--- src/rtl/ddr_arbiter_rr.sv ---
// Purpose: arbitrates NUM_CH request channels onto one DDR command port and routes read data back to its owner.
// Latency: ack/cmd_valid one edge after the grant decision; rd_valid/rd_data one edge after ddr_rd_valid.
// Backpressure: no grant while cmd_busy, !init_done or a command is on the port; reads stall while the owner FIFO is full.
module ddr_arbiter_rr #(
  parameter int NUM_CH    = 5,
  parameter int ADDR_W    = 25,
  parameter int DATA_W    = 128,
  parameter int TAG_DEPTH = 4,
  parameter int RR_MODE   = 1
) (
  input  logic                     clk_133M,
  input  logic                     rst_133M,
  input  logic                     init_done,
  input  logic                     cmd_busy,
  input  logic [NUM_CH-1:0]        req,
  input  logic [NUM_CH-1:0]        req_we,
  input  logic [NUM_CH*ADDR_W-1:0] req_addr,
  input  logic [NUM_CH*DATA_W-1:0] req_wr_data,
  output logic [NUM_CH-1:0]        ack,
  output logic [DATA_W-1:0]        rd_data,
  output logic [NUM_CH-1:0]        rd_valid,
  output logic                     busy,
  output logic                     rd_err,
  output logic [3:0]               cmd,
  output logic                     cmd_valid,
  output logic [ADDR_W-1:0]        ddr_address,
  output logic [DATA_W-1:0]        ddr_wr_data,
  input  logic [DATA_W-1:0]        ddr_rd_data,
  input  logic                     ddr_rd_valid
);

  localparam int CH_W  = (NUM_CH > 1) ? $clog2(NUM_CH) : 1;
  localparam int PTR_W = $clog2(TAG_DEPTH);
  localparam int CNT_W = PTR_W + 1;

  localparam logic [3:0] CMD_WR = 4'b0100;
  localparam logic [3:0] CMD_RD = 4'b0011;

  logic [CH_W-1:0]   last_grant;
  logic [CH_W-1:0]   own_mem [TAG_DEPTH];
  logic [PTR_W-1:0]  wr_ptr;
  logic [PTR_W-1:0]  rd_ptr;
  logic [CNT_W-1:0]  own_cnt;
  logic              fifo_full;
  logic              fifo_empty;
  logic [NUM_CH-1:0] eligible;
  logic              grant_vld;
  logic [CH_W-1:0]   grant_idx;
  logic              sel_we;
  logic [ADDR_W-1:0] sel_addr;
  logic [DATA_W-1:0] sel_wdata;
  logic              push;
  logic              pop;

  // Channel visited at step k of the search: rotating after the last winner, or plain index order.
  function automatic logic [CH_W-1:0] search_idx(input logic [CH_W-1:0] base, input int unsigned k);
    int unsigned pos;
    if (RR_MODE != 0) pos = (32'(base) + k + 32'd1) % NUM_CH;
    else              pos = k;
    return CH_W'(pos);
  endfunction

  assign fifo_full  = (own_cnt == CNT_W'(TAG_DEPTH));
  assign fifo_empty = (own_cnt == '0);

  // A command still on the port (ack/cmd_valid high) blocks the next grant, giving 2-cycle spacing.
  assign busy     = (|ack) | cmd_valid | cmd_busy | ~init_done;
  // Writes never need an owner slot, so only reads are held back by a full FIFO.
  assign eligible = req & (req_we | {NUM_CH{~fifo_full}});

  assign push = grant_vld & ~sel_we;
  assign pop  = ddr_rd_valid & ~fifo_empty;

  // Pick the first eligible channel in search order when the port is free.
  always_comb begin
    grant_vld = 1'b0;
    grant_idx = '0;
    if (!busy) begin
      for (int k = 0; k < NUM_CH; k++) begin
        if (!grant_vld && eligible[search_idx(last_grant, k)]) begin
          grant_vld = 1'b1;
          grant_idx = search_idx(last_grant, k);
        end
      end
    end
  end

  // Mux the winning channel's direction, address and write data.
  always_comb begin
    sel_we    = 1'b0;
    sel_addr  = '0;
    sel_wdata = '0;
    for (int i = 0; i < NUM_CH; i++) begin
      if (grant_idx == CH_W'(i)) begin
        sel_we    = req_we[i];
        sel_addr  = req_addr[i*ADDR_W +: ADDR_W];
        sel_wdata = req_wr_data[i*DATA_W +: DATA_W];
      end
    end
  end

  // Register the grant onto the command port as one-cycle ack/cmd_valid pulses.
  always_ff @(posedge clk_133M or posedge rst_133M) begin
    if (rst_133M) begin
      ack         <= '0;
      cmd_valid   <= 1'b0;
      cmd         <= '0;
      ddr_address <= '0;
      ddr_wr_data <= '0;
      last_grant  <= CH_W'(NUM_CH - 1);
    end else begin
      ack       <= '0;
      cmd_valid <= 1'b0;
      if (grant_vld) begin
        ack         <= NUM_CH'(1) << grant_idx;
        cmd_valid   <= 1'b1;
        last_grant  <= grant_idx;
        ddr_address <= sel_addr;
        if (sel_we) begin
          cmd         <= CMD_WR;
          ddr_wr_data <= sel_wdata;
        end else begin
          cmd <= CMD_RD;
        end
      end
    end
  end

  // Owner FIFO storage: records which channel each outstanding read belongs to.
  always_ff @(posedge clk_133M) begin
    if (push) own_mem[wr_ptr] <= grant_idx;
  end

  // Owner FIFO pointers and occupancy; simultaneous push and pop leave the count unchanged.
  always_ff @(posedge clk_133M or posedge rst_133M) begin
    if (rst_133M) begin
      wr_ptr  <= '0;
      rd_ptr  <= '0;
      own_cnt <= '0;
    end else begin
      if (push) wr_ptr <= wr_ptr + PTR_W'(1);
      if (pop)  rd_ptr <= rd_ptr + PTR_W'(1);
      if (push && !pop)      own_cnt <= own_cnt + CNT_W'(1);
      else if (pop && !push) own_cnt <= own_cnt - CNT_W'(1);
    end
  end

  // Return read data to the FIFO-head owner; data with no owner is dropped and flagged.
  always_ff @(posedge clk_133M or posedge rst_133M) begin
    if (rst_133M) begin
      rd_valid <= '0;
      rd_data  <= '0;
      rd_err   <= 1'b0;
    end else begin
      rd_valid <= '0;
      if (pop) begin
        rd_valid <= NUM_CH'(1) << own_mem[rd_ptr];
        rd_data  <= ddr_rd_data;
      end
      if (ddr_rd_valid && fifo_empty) rd_err <= 1'b1;
    end
  end

endmodule

--- config.mk ---
export PLATFORM = ihp-sg13g2
export DESIGN_NAME = ddr_arbiter_rr
export DESIGN_NICKNAME = d
export VERILOG_FILES = /design/src/rtl/ddr_arbiter_rr.sv
export SDC_FILE = /design/constraint.sdc
export NUM_CORES = 1
export LEC_CHECK = 0
export BUFFER_PORTS_ARGS = -buffer_cell sg13g2_buf_2
export CORE_AREA = 24 24 383 386
export CTS_CLUSTER_DIAMETER = 200
export DETAILED_ROUTE_END_ITERATION = 8
export DIE_AREA = 0 0 407 410
export MAX_ROUTING_LAYER = Metal4
export SLEW_MARGIN = 20
export SYNTH_ARGS = -nofsm -noshare
export SYNTH_HDL_FRONTEND = slang
export SYNTH_SLANG_ARGS = --single-unit
--- constraint.sdc ---
create_clock -name clk_133M -period 6.5 [get_ports clk_133M]
set_input_delay 0.325 -clock clk_133M [delete_from_list [all_inputs] [get_ports clk_133M]]
set_output_delay 0.325 -clock clk_133M [all_outputs]
set_load 0.05 [all_outputs]
---- Word-level counts from Yosys, hierarchy flattened ----
Memory sizes are Yosys's and may differ from the RTL's.
Cells that the tools add are included.
storage, ports and cells
  flip-flop bits (word level) ............. 307
  memory bits (writable) .................. 12
  output and inout port bits .............. 298
  logic and storage cells ................. 120
  memories ................................ 1
memory list
  memory   words  bits a word  read ports  clocked after memory_dff  write ports  RTL line  text
  own_mem  4      3            1           0                         1            40        logic [CH_W-1:0] own_mem [TAG_DEPTH];
cells by class
  $add $sub $neg .......................... 12
  div/mod/pow operators ................... 5
  $lt $le $gt $ge ......................... 5
  eq/ne operators ......................... 5
  shifts and indexed selects .............. 2
  multiplexer cells ....................... 49
  bitwise operators ....................... 11
  reduce and logical (&&, ||, !) cells .... 18
operator list
  kind                   count
  $mux 128               5
  $mod 32x3->32 const B  5
  $mux 25                5
  $mux 3                 9
  $mux 1                 23
  $add 4x1->5 const B    4
  $lt 3x4->1 const B     5
  $bmux 1 s3             5
  $mux 5                 2
  $shl 1x3->5 const A    2
  $add 3x2->4 const B    2
  $logic_and 1x1->1      7
  $eq 3x2->1 const B     2
  $eq 3x3->1 const B     2
  $logic_not 1->1        6
  $logic_not 3->1        2
  $and 5x5->5            1
  $or 5x5->5             1
  $reduce_or 5->1        1
  $add 2x1->2 const B    2
  $add 3x1->4 const B    1
  $add 3x3->4 const B    1
  $not 1->1              4
  $add 3x1->3 const B    1
  6 further kinds        9

---- Logic depth before layout (Yosys ltp) ----
Gate-level depths: netlist (run 1).
  depth after elaboration ................. 36
  depth in mapped cells ................... 19
  mapped depth without buffers ............ 11

---- Worst setup path after synthesis (run 1) ----
OpenSTA, ideal clock, no wires.
  path type ............................... in2reg
  start point ............................. in req_we[3]
  end point ............................... reg ddr_wr_data[127]
  setup time .............................. 0.123 ns
  data arrival time ....................... 2.248 ns
  required time ........................... 6.377 ns
  slack ................................... 4.129 ns
  stages on the path ...................... 17
  path buffers ............................ 6
  path through ............................ nor2b_1 buf_4 a21oi_1 o21ai_1 nand4_1 buf_4 or4_1 a221oi_1 buf_8 or3_2 nand4_1 a21oi_1 nand2b_1 buf_4 buf_8 buf_8 mux2_1
between the ends
  word-level cells in the longest chain between the ends .. 29
  elaborated cells between the ends (all ways) .. 52
  classes of those cells .................. eq/ne (4); mux (36); bitwise (2); reduce/logical (10)
ends and longest elaborated chain
  what                          RTL line  text
  from (decl)                   16        input logic [NUM_CH-1:0] req_we,
  $or 5x5->5                    69        assign eligible = req & (req_we | {NUM_CH{~fifo_full}});
  $and 5x5->5                   69
  $bmux 1 s3                    80        if (!grant_vld && eligible[search_idx(last_grant, k)]) begin
  $mux 1 (not written as such)  80
  $mux 1                        80
  $mux 1                        78        if (!busy) begin
  $logic_not 1->1               80
  $logic_and 1x1->1             80
  [... 9 more ...]              n/a
  $mux 1                        78
  $logic_not 1->1               80
  $logic_and 1x1->1             80
  $mux 3                        80
  $mux 3                        78
  $logic_not 3->1               94        if (grant_idx == CH_W'(i)) begin
  $mux 1 (5 in series)          94
  $reduce_and 2->1 (no line)    n/a
  to (signal assigned)          121       ddr_wr_data <= sel_wdata;
  to (decl)                     27        output logic [DATA_W-1:0] ddr_wr_data,
Several ways; a longest one is shown, not always the timed one. The select of a mux whose other input is x is not followed.
A chain may end at the register's enable or synchronous reset.

---- Final worst setup path (run 1) ----
  start point ............................. reg own_cnt[0]
  end point ............................... reg ddr_wr_data[77]
between the ends
  word-level cells in the longest chain between the ends .. 31
  elaborated cells between the ends (all ways) .. 54
  classes of those cells .................. eq/ne (5); mux (36); bitwise (3); reduce/logical (10)
ends and longest elaborated chain
  what                          RTL line  text
  from (decl)                   43        logic [CNT_W-1:0] own_cnt;
  from (signal assigned)        143       if (push && !pop) own_cnt <= own_cnt + CNT_W'(1);
  from (signal assigned)        144       else if (pop && !push) own_cnt <= own_cnt - CNT_W'(1);
  $eq 3x3->1 *                  63        assign fifo_full = (own_cnt == CNT_W'(TAG_DEPTH));
  $not 1->1 *                   69
  $or 5x5->5 *                  69
  $and 5x5->5 *                 69
  $bmux 1 s3                    80
  $mux 1 (not written as such)  80
  $mux 1                        80
  $mux 1                        78
  [... 11 more ...]             n/a
  $mux 1                        78
  $logic_not 1->1               80
  $logic_and 1x1->1             80
  $mux 3                        80
  $mux 3                        78
  $logic_not 3->1               94
  $mux 1 (5 in series)          94
  $reduce_and 2->1 (no line)    n/a
Mark *: on every way between the ends. The rest lies on a longest branch, timed or not. The select of a mux whose other input is x is not followed.

==> results of run 1 <==
-- worst min path at each step --
stage / start / slack [ns] / end / depth (start not counted)
finish: ddr_rd_data[55] / 0.22 / rd_data[55] / 2
global route: ddr_rd_data[73] / 0.09 / rd_data[73] / 2
CTS: ddr_rd_data[80] / 0.14 / rd_data[80] / 2
detailed placement: rd_err / 0.28 / rd_err / 1
global placement: rd_err / 0.27 / rd_err / 1
floorplan: own_cnt[1] / 0.28 / own_cnt[1] / 1
-- layout by cell type, fill, tap and decap left out, types with 20 or more instances in the layout --
cell | Yosys | final
a21oi_1 | 20 | 20
a22oi_1 | 312 | 312
antennanp | 0 | 24
buf_1 | 101 | 248
buf_16 | 1 | 49
buf_2 | 41 | 1205
dfrbpq_1 | 317 | 317
mux2_1 | 452 | 452
nand2_1 | 26 | 26
nor2_1 | 24 | 24
o21ai_1 | 176 | 176
-- power breakdown --
| part | internal, uW | total (uW) | switching [uW] |
|---|---|---|---|
| registers | 3940 | 4290 | 355 |
| clock network | 1110 | 1740 | 622 |
| logic | 2440 | 6620 | 4180 |
| total | 7490 | 12600 | 5150 |
-- synthesized netlist by cell type, types with 2 or more instances --
master    count  share of area
mux2_1      452           0.25
dfrbpq_1    317           0.48
a22oi_1     312           0.10
o21ai_1     176          0.049
buf_1       101          0.023
buf_2        41          0.012
nand2_1      26         0.0058
nor2_1       24         0.0054
a21oi_1      20         0.0056
buf_8        16          0.012
buf_4        14         0.0063
and2_1       13         0.0036
a21o_1       11         0.0043
nor2b_1      11         0.0031
inv_1        10         0.0017
nand2b_1      9         0.0025
mux4_1        6         0.0071
nand3b_1      5         0.0020
nor3_1        5         0.0014
nand4_1       4         0.0013
xnor2_1       4         0.0018
and3_1        3         0.0012
and4_1        3         0.0013
nand3_1       3        0.00084
nor4_1        3         0.0010
a21oi_2       2        0.00090
a221oi_1      2        0.00090
inv_2         2        0.00045
nor3_2        2         0.0010
or2_1         2        0.00056
or4_1         2        0.00090
xor2_1        2        0.00090
-- per-layer routing --
metal	track usage	vias up	wire length [microns]	part of all wire
Metal5	-	-	0	0
Metal4	0.00481	0	6510	0.040
Metal3	0.204	652	76700	0.47
Metal2	0.277	9630	79900	0.49
Metal1	-	9077	-	-
-- per-stage QoR --
stage          hold WS (ns)  worst slack, ns
2_1_floorplan         0.281            0.824
3_3_place_gp          0.273             2.48
3_5_place_dp          0.277             2.38
4_1_cts               0.143             2.39
5_1_grt              0.0941             1.98
6_report              0.225             2.37
-- flip-flops by register name, summed over array words and instances (netlist names) --
register	cells
ack	5
cmd	2
cmd_valid	1
ddr_address	25
ddr_wr_data	128
last_grant	3
own_cnt	3
own_mem	12
rd_data	128
rd_err	1
rd_ptr	2
rd_valid	5
wr_ptr	2
-- critical path: stages, from the launching register on --
cell	delay (ns)
dfrbpq_1	0.21
nor2_2	0.10
buf_1	0.15
buf_1	0.19
a21oi_2	0.13
nand2b_1	0.14
o21ai_1	0.13
a221oi_1	0.14
a21oi_1	0.22
buf_1	0.31
buf_1	0.28
buf_1	0.25
buf_1	0.26
buf_1	0.26
buf_1	0.20
buf_1	0.24
buf_1	0.26
mux2_1	0.22
a22oi_1	0.11
o21ai_1	0.08
mux2_1	0.12
-- kinds of logic after synthesis --
| family | Yosys count | share of synthesized area |
|---|---|---|
| buf+inv | 185 | 0.0557 |
| other cells | 2 | 0.000449 |
| xor+xnor | 6 | 0.00269 |
| simple gates | 120 | 0.0342 |
| flops | 317 | 0.480 |
| compound gates | 523 | 0.166 |
| mux | 458 | 0.261 |
-- layout make-up --
class | instances | area share
flip-flops and latches | 317 | 0.339
clock buffers | 50 | 0.0490
diodes | 24 | 0.00285
inverters | 12 | 0.00151
repair buffers | 1453 | 0.278
multi-input cells | 1107 | 0.327
tie cells | 13 | 0.00206
==> impl_metrics.yaml, run 1 <==
outcome:
  outcome: "finished clean"
timing:
  fin_crit_ns: 4.13
  tns_ns: 0
  fin_crit_sh: 0.636
  finalMaxSlewViolations: 0
  relSlewSlack: 0.816
  fmax_mhz: 242
  tightest_slew_ns: 0.462
  rsz0062_at_grt: "false"
  final-setup-viol-count: 0
  finClkSkew_ns: 0.0200
  drv_fanout: 0
  hold_viol_final: 0
placement:
  place_hpwl_microns: 146000
  placed_area_sq_um: 43400
  portBuffers: 1204
  gp_congestion: 0.891
  place_inst: 2902
worst_setup_path:
  worstSetupStartpoint: "own_cnt[0]"
  required_ns: 6.67
  worstPathArrival_ns: 4.30
  worstPathMaxFanout: 8
  reg2reg_from: "own_cnt[0]"
  crit_type: "reg2reg"
  cp-start-kind: "flop"
  endpoint: "ddr_wr_data[77]"
  r2r-end: "ddr_wr_data[77]"
  reg2reg_slack_ns: 2.37
  r2r_cells: 20
  worstSetupEndpointType: "flop"
logic_synthesis:
  syn_area_sq_um: 32300
  yosys_warnings: 1
  synth_flop_cell: "dfrbpq_1"
  synth-seq-cells: 317
  yosysSeqAreaShare: 0.480
  synth_cells: 1611
  synth_area_per_cell_sq_um: 20.1
  synth_cell_types: 40
routing:
  drt_iter0_markers: 1457
  via_count: 19359
  wl_microns: 163000
  drt.antenna.violating_nets: 0
  via_per_inst: 6.51
  wire_per_inst_microns: 54.8
  drc_errors: 0
  drt_pass1_iterations: 4
global_routing:
  grt_max_degree: 9
  grt_pass1_vias: 20013
  antenna_found_initial: 32
  overflow: 0
  grt_usage: 0.165
  grt_pass1_wl_microns: 206000
min_path:
  hold_path_class: "in2reg"
cts:
  numCtsBuffers: 49
  cts_tree: "done"
  ctsHoldBuffers: 0
  cts.sinks: 317
  cts-resized-gates: 0
  ctsLongestPathBuffers: 3
  postCtsSetupRepairBufs: 0
  ctsHtreeMaxLevel: 3
  clockRootBuffer: "buf_16"
  clk_latency_ns: 0.29
  clk_pin_slew_ns: 0.02
floorplan:
  die-area_sq_um: 167000
  die_w_microns: 407
  fp-row-count: 95
  initial_core_util: 0.251
  taps: 0
  die_h_microns: 410
  ios: 1206
  design.core.area_sq_um: 129000
layout:
  multi_input_area_sq_um: 15000
  design_area_sq_um: 45800
  area_growth_pct: 41.6
  regArea_sq_um: 15500
  final_cells: 2976
  drive_gt1_frac: 0.429
  post-route-util: 0.356
  layout.nets: 3861
  fillers: 8292
job:
  cap_violations: 0
power_and_ir_drop:
  ir_drop_v: 0.00398
  power_leakage_uw: 5.50
  p_total_uw: 12600
  power.density_nw_per_um2: 276
(Power assumes the default switching activity.)
==> inputs of run 2 (changes only) <==
--- a/config.mk
+++ b/config.mk
@@ -6,10 +6,10 @@
 export NUM_CORES = 1
 export LEC_CHECK = 0
 export BUFFER_PORTS_ARGS = -buffer_cell sg13g2_buf_2
-export CORE_AREA = 24 24 383 386
+export CORE_AREA = 24 24 387 390
 export CTS_CLUSTER_DIAMETER = 200
 export DETAILED_ROUTE_END_ITERATION = 8
-export DIE_AREA = 0 0 407 410
+export DIE_AREA = 0 0 411 414
 export MAX_ROUTING_LAYER = Metal4
 export SLEW_MARGIN = 20
 export SYNTH_ARGS = -nofsm -noshare
==> constraint.sdc (replaced) <==
create_clock -name clk_133M -period 3.6 [get_ports clk_133M]
set_input_delay 0.18 -clock clk_133M [delete_from_list [all_inputs] [get_ports clk_133M]]
set_output_delay 0.18 -clock clk_133M [all_outputs]
set_load 0.05 [all_outputs]
==> run 2 against run 1 <==
Net effect: utilization decreased by 0.55 points; maximum frequency increased by 34%; wire length increased by 1.3%; cell count increased by 0.60%; via count increased by 0.30%; hold slack got worse by 0.14 ns; first-iteration DRC count increased by 1.1%; combinational power increased by 84%; register-to-register slack got worse by 1.9 ns; cell area increased by 0.69%; worst setup slack got worse by 1.9 ns; critical endpoint is now ddr_wr_data[74].
==> impl_metrics.yaml, run 2 (synthesis results as in run 1) <==
job:
  cap_violations: 0
layout:
  layout.nets: 3891
  fillers: 8520
  drive_gt1_frac: 0.434
  layout_common_cells: "buf_2, mux2_1, dfrbpq_1"
  post-route-util: 0.350
  reg.largest.list: "ddr_wr_data: 128 flops, rd_data: 128 flops, ddr_address: 25 flops"
  area_growth_pct: 42.6
  layout_commonest_cell: "buf_2"
  final_cells: 2994
  design_area_sq_um: 46100
placement:
  place_inst: 2931
  placed_area_sq_um: 43800
  portBuffers: 1204
  gp_congestion: 0.882
  place_hpwl_microns: 148000
timing:
  fin_crit_ns: 3.09
  final-setup-viol-count: 0
  finClkSkew_ns: 0.0110
  drv_fanout: 0
  tightest_slew_ns: 0.531
  tns_ns: 0
  relSlewSlack: 0.788
  finalMaxSlewViolations: 0
  fin_crit_sh: 0.857
  hold_viol_final: 0
  fmax_mhz: 324
  rsz0062_at_grt: "false"
global_routing:
  grt_pass1_wl_microns: 212000
  overflow: 0
  grt_pass1_vias: 20345
  grt_max_degree: 9
  antenna_found_initial: 16
  grt_usage: 0.166
power_and_ir_drop:
  power_leakage_uw: 5.67
  seq_power_share: 0.336
  switchingPower_uw: 9430
  p_int_uw: 13700
  power.density_nw_per_um2: 501
  ir_drop_v: 0.00831
  p_total_uw: 23100
  p_clk_frac: 0.135
  pwr-share-comb: 0.529
  swShare: 0.408
cts:
  clockRootBuffer: "buf_16"
  postCtsSetupRepairBufs: 0
  ctsLongestPathBuffers: 3
  cts_tree: "done"
  cts.sinks: 317
  clk_pin_slew_ns: 0.03
  clk_latency_ns: 0.28
  numCtsBuffers: 49
  ctsHtreeMaxLevel: 3
worst_setup_path:
  worstSetupEndpointType: "flop"
  critPathMaxStageDelay_ns: 0.33
  worstPathMaxFanout: 8
  cp-start-kind: "flop"
  worstPathArrival_ns: 3.24
  worstPathCellList: "or2_1 > o21ai_1 > or4_1 > nand4_1 > or4_1 > a221oi_1 > buf_1 > nand3b_1 > o21ai_1 > a21oi_1 > nand2b_1 > buf_8 > buf_4 > buf_1 > mux2_1"
  required_ns: 3.76
  crit_type: "reg2reg"
  worst_path_max_delay_cell: "o21ai_1"
routing:
  drt_pass1_iterations: 5
  drt_iter0_markers: 1473
  drt.antenna.violating_nets: 0
  drc_errors: 0
  wl_microns: 165000
  via_per_inst: 6.49
  wire_per_inst_microns: 55.2
  via_count: 19418
floorplan:
  design.core.area_sq_um: 132000
  fp-row-count: 96
  initial_core_util: 0.246
  ios: 1206
  die_w_microns: 411
  taps: 0
  die_h_microns: 414
  die-area_sq_um: 170000
outcome:
  outcome: "finished clean"
min_path:
  hold_path_class: "in2reg"
## run 2: cell types whose count changed in the layout (fill, tap and decap cells not counted), moves of 3 or more
cell       before   now
antennanp      24    12
buf_1         248   251
buf_2        1205  1221
buf_4           0     5
buf_8           1     6
## run 2: path summary, 6_finish.rpt
kind	cells after the start	start	end	slack [ns]
worst min-delay path	2	ddr_rd_data[69]	rd_data[69]	0.09
worst min register to register	1	rd_err	rd_err	0.29
min in group asynchronous	2	rst_133M	rd_data[67]	0.25
worst max-delay path	15	own_cnt[0]	ddr_wr_data[74]	0.51
max in group asynchronous	6	rst_133M	rd_data[125]	2.28
worst max register to register	15	own_cnt[0]	ddr_wr_data[74]	0.51
## run 2: area by class of cell
| class | count | area (sq um) | area share |
|---|---|---|---|
| Antenna cell | 12 | 65.3 | 0.00142 |
| Inverter | 12 | 70.8 | 0.00153 |
| Tie cell | 13 | 94.3 | 0.00205 |
| Multi-Input combinational cell | 1107 | 15000 | 0.325 |
| Clock buffer | 50 | 2250 | 0.0487 |
| Sequential cell | 317 | 15500 | 0.337 |
| Timing Repair Buffer | 1483 | 13100 | 0.284 |
## run 2: layer usage
metal	wire length, microns	GRT usage
Metal4	5840	0.00430
Metal3	79600	0.210
Metal2	79900	0.271
Metal5	0	-
## run 2: through the flow
| stage | hold WS (ns) | setup slack [ns] |
|---|---|---|
| after floorplan | 0.281 | 0.615 |
| after global placement | 0.277 | 0.399 |
| after detailed placement | 0.280 | 0.286 |
| after CTS | 0.00182 | 0.273 |
| after global routing | 0.00150 | 0.142 |
| final | 0.0892 | 0.513 |
## run 2: repair_timing
item | 4_1_cts | 5_1_grt
hold endpoints to repair | 0 | 1
endpoints found under the setup margin | 0 | 11
hold buffers | 0 | 1
resized for setup | 0 | 1
## run 2: critical path, delay by kind of cell, from the launching register on
family | cells | cell delay (ns)
compound gates | 4 | 0.70
mux | 1 | 0.18
simple gates | 6 | 1.22
buf+inv | 4 | 0.65
flops | 1 | 0.21
## run 2: power groups by stage
stage	sequential [uW]	combinational [uW]	clock, uW
detailed placement	7780	12200	0
finish	7760	12200	3120
global placement	7770	12100	0
floorplan	10200	5640	0
global route	7890	13000	3250
CTS	7770	12200	3120
==> inputs of run 3 (changes only) <==
--- a/config.mk
+++ b/config.mk
@@ -5,11 +5,12 @@
 export SDC_FILE = /design/constraint.sdc
 export NUM_CORES = 1
 export LEC_CHECK = 0
+export ABC_CLOCK_PERIOD_IN_PS = 3600
 export BUFFER_PORTS_ARGS = -buffer_cell sg13g2_buf_2
-export CORE_AREA = 24 24 387 390
+export CORE_MARGIN = 24
+export CORE_UTILIZATION = 25
 export CTS_CLUSTER_DIAMETER = 200
 export DETAILED_ROUTE_END_ITERATION = 8
-export DIE_AREA = 0 0 411 414
 export MAX_ROUTING_LAYER = Metal4
 export SLEW_MARGIN = 20
 export SYNTH_ARGS = -nofsm -noshare
==> run 3 against run 2 <==
Net effect: via count grew 1.8%; clock-buffer cell count is the same; worst setup slack worse by 0.22 ns; cell area up 1.3%; power is 0.14% higher.
==> impl_metrics.yaml, run 3 (synthesis results as in run 1) <==
routing:
  wl_metal3_microns: 77300
  wl_microns: 165000
  drt-metal2-wl_microns: 81200
  drc_errors: 0
  via_count: 19774
  via_per_inst: 6.52
  drt_pass1_iterations: 5
  wire_per_inst_microns: 54.3
  wl_metal4_microns: 6240
  drt.antenna.violating_nets: 0
  drt_iter0_markers: 1572
placement:
  gp_congestion: 0.882
  portBuffers: 1204
  place_hpwl_microns: 146000
layout:
  layout_commonest_cell: "buf_2"
  reg.largest.list: "ddr_wr_data: 128 flops, rd_data: 128 flops, ddr_address: 25 flops"
  layout_common_cells: "buf_2, mux2_1, dfrbpq_1"
  drive_gt1_frac: 0.430
  layout.nets: 3926
  area_growth_pct: 44.4
worst_setup_path:
  crit_top_cell: "buf_1"
  critPathMaxStageDelay_ns: 0.31
  crit_type: "reg2reg"
  worstPathArrival_ns: 3.47
  worstPathMaxFanout: 8
  worstPathCellList: "buf_1 > nor2b_1 > a21oi_1 > o21ai_1 > nand4_1 > or4_1 > a221oi_1 > buf_1 > nand3_1 > nand2_1 > buf_2 > buf_1 > buf_1 > a22oi_1 > o21ai_1 > mux2_1"
  worst_path_max_delay_cell: "nand4_1"
  worstSetupEndpointType: "flop"
  cp-start-kind: "flop"
  required_ns: 3.76
global_routing:
  grt_pass1_vias: 20258
  grt_usage: 0.168
  grt_max_degree: 9
  antenna_found_initial: 29
  grt_pass1_wl_microns: 210000
  overflow: 0
timing:
  tightest_slew_ns: 0.398
  hold_slack_ns: 0.0860
  hold_viol_final: 0
  tns_ns: 0
  finClkSkew_ns: 0.0124
  rsz0062_at_grt: "false"
  drv_fanout: 0
  relSlewSlack: 0.841
  fin_crit_sh: 0.917
  finalMaxSlewViolations: 0
  final-setup-viol-count: 0
  fmax_mhz: 303
  fin_crit_ns: 3.30
outcome:
  outcome: "finished clean"
floorplan:
  taps: 0
  die_h_microns: 408
  initial_core_util: 0.253
  design.core.area_sq_um: 128000
  fp-row-count: 94
  die-area_sq_um: 166000
  die_w_microns: 408
  ios: 1206
power_and_ir_drop:
  p_total_uw: 23100
  pwr-share-comb: 0.528
  p_clk_frac: 0.135
  ir_drop_v: 0.0123
  switchingPower_uw: 9440
  seq_power_share: 0.337
  power_leakage_uw: 5.41
  swShare: 0.408
  power.density_nw_per_um2: 495
  p_int_uw: 13700
cts:
  ctsHtreeMaxLevel: 3
  cts_tree: "done"
  clk_pin_slew_ns: 0.03
  clockRootBuffer: "buf_16"
  ctsLongestPathBuffers: 3
  numCtsBuffers: 49
  postCtsSetupRepairBufs: 0
  cts.sinks: 317
  clk_latency_ns: 0.29
job:
  cap_violations: 0
min_path:
  hold_path_class: "in2reg"
## run 3: power groups by stage
stage | registers (uW) | logic (uW) | clock network (uW)
after CTS | 7780 | 12200 | 3120
after global routing | 7920 | 12900 | 3260
after global placement | 7780 | 12000 | 0
final | 7800 | 12200 | 3110
after floorplan | 10200 | 5640 | 0
after detailed placement | 7790 | 12100 | 0
## run 3: final cells by class
cell class / count / area, sq um
Fill cell: 8117 / 81000
Sequential cell: 317 / 15500
Multi-Input combinational cell: 1107 / 15000
Timing Repair Buffer: 1518 / 13700
Clock buffer: 50 / 2250
Tie cell: 13 / 94.3
Antenna cell: 17 / 92.5
Inverter: 12 / 70.8
## run 3: layer usage
layer,share of wire,vias to the layer above,GRT usage
Metal4,0.038,0,0.00326
Metal3,0.47,762,0.207
Metal2,0.49,9813,0.284
Metal1,-,9199,-
Metal5,0,-,-
## run 3: what timing repair did
action                                  in CTS  in global routing
hold endpoints to repair                    32                  4
hold buffers                                32                  4
endpoints found under the setup margin       0                 25
gates resized for setup                      0                  1
## run 3: through the flow
step	cell area, sq um	util	instances	setup WS (ns)
floorplan	32400	-	1622	0.615
global placement	43800	0.343	2931	0.380
detailed placement	43800	0.343	2931	0.291
CTS	46600	0.364	3013	0.283
global route	46700	0.366	3034	0.0134
finish	46700	0.366	3034	0.297
## run 3: path summary, 6_finish.rpt
check / startpoint / end / slack [ns] / cells after the start
min in group asynchronous: rst_133M / ddr_wr_data[99] / 0.34 / 3
worst min register to register: rd_err / rd_err / 0.29 / 1
max in group asynchronous: rst_133M / ddr_wr_data[113] / 2.32 / 6
worst min-delay path: ddr_rd_data[76] / rd_data[76] / 0.09 / 2
worst max register to register: own_cnt[2] / ddr_wr_data[55] / 0.30 / 16
worst max-delay path: own_cnt[2] / ddr_wr_data[55] / 0.30 / 16
## run 3: critical path: cells and delay by family, from the launching register on
family | cells | cell delay (ns)
compound gates | 5 | 0.75
buf+inv | 5 | 0.90
flops | 1 | 0.22
mux | 1 | 0.13
simple gates | 5 | 1.18
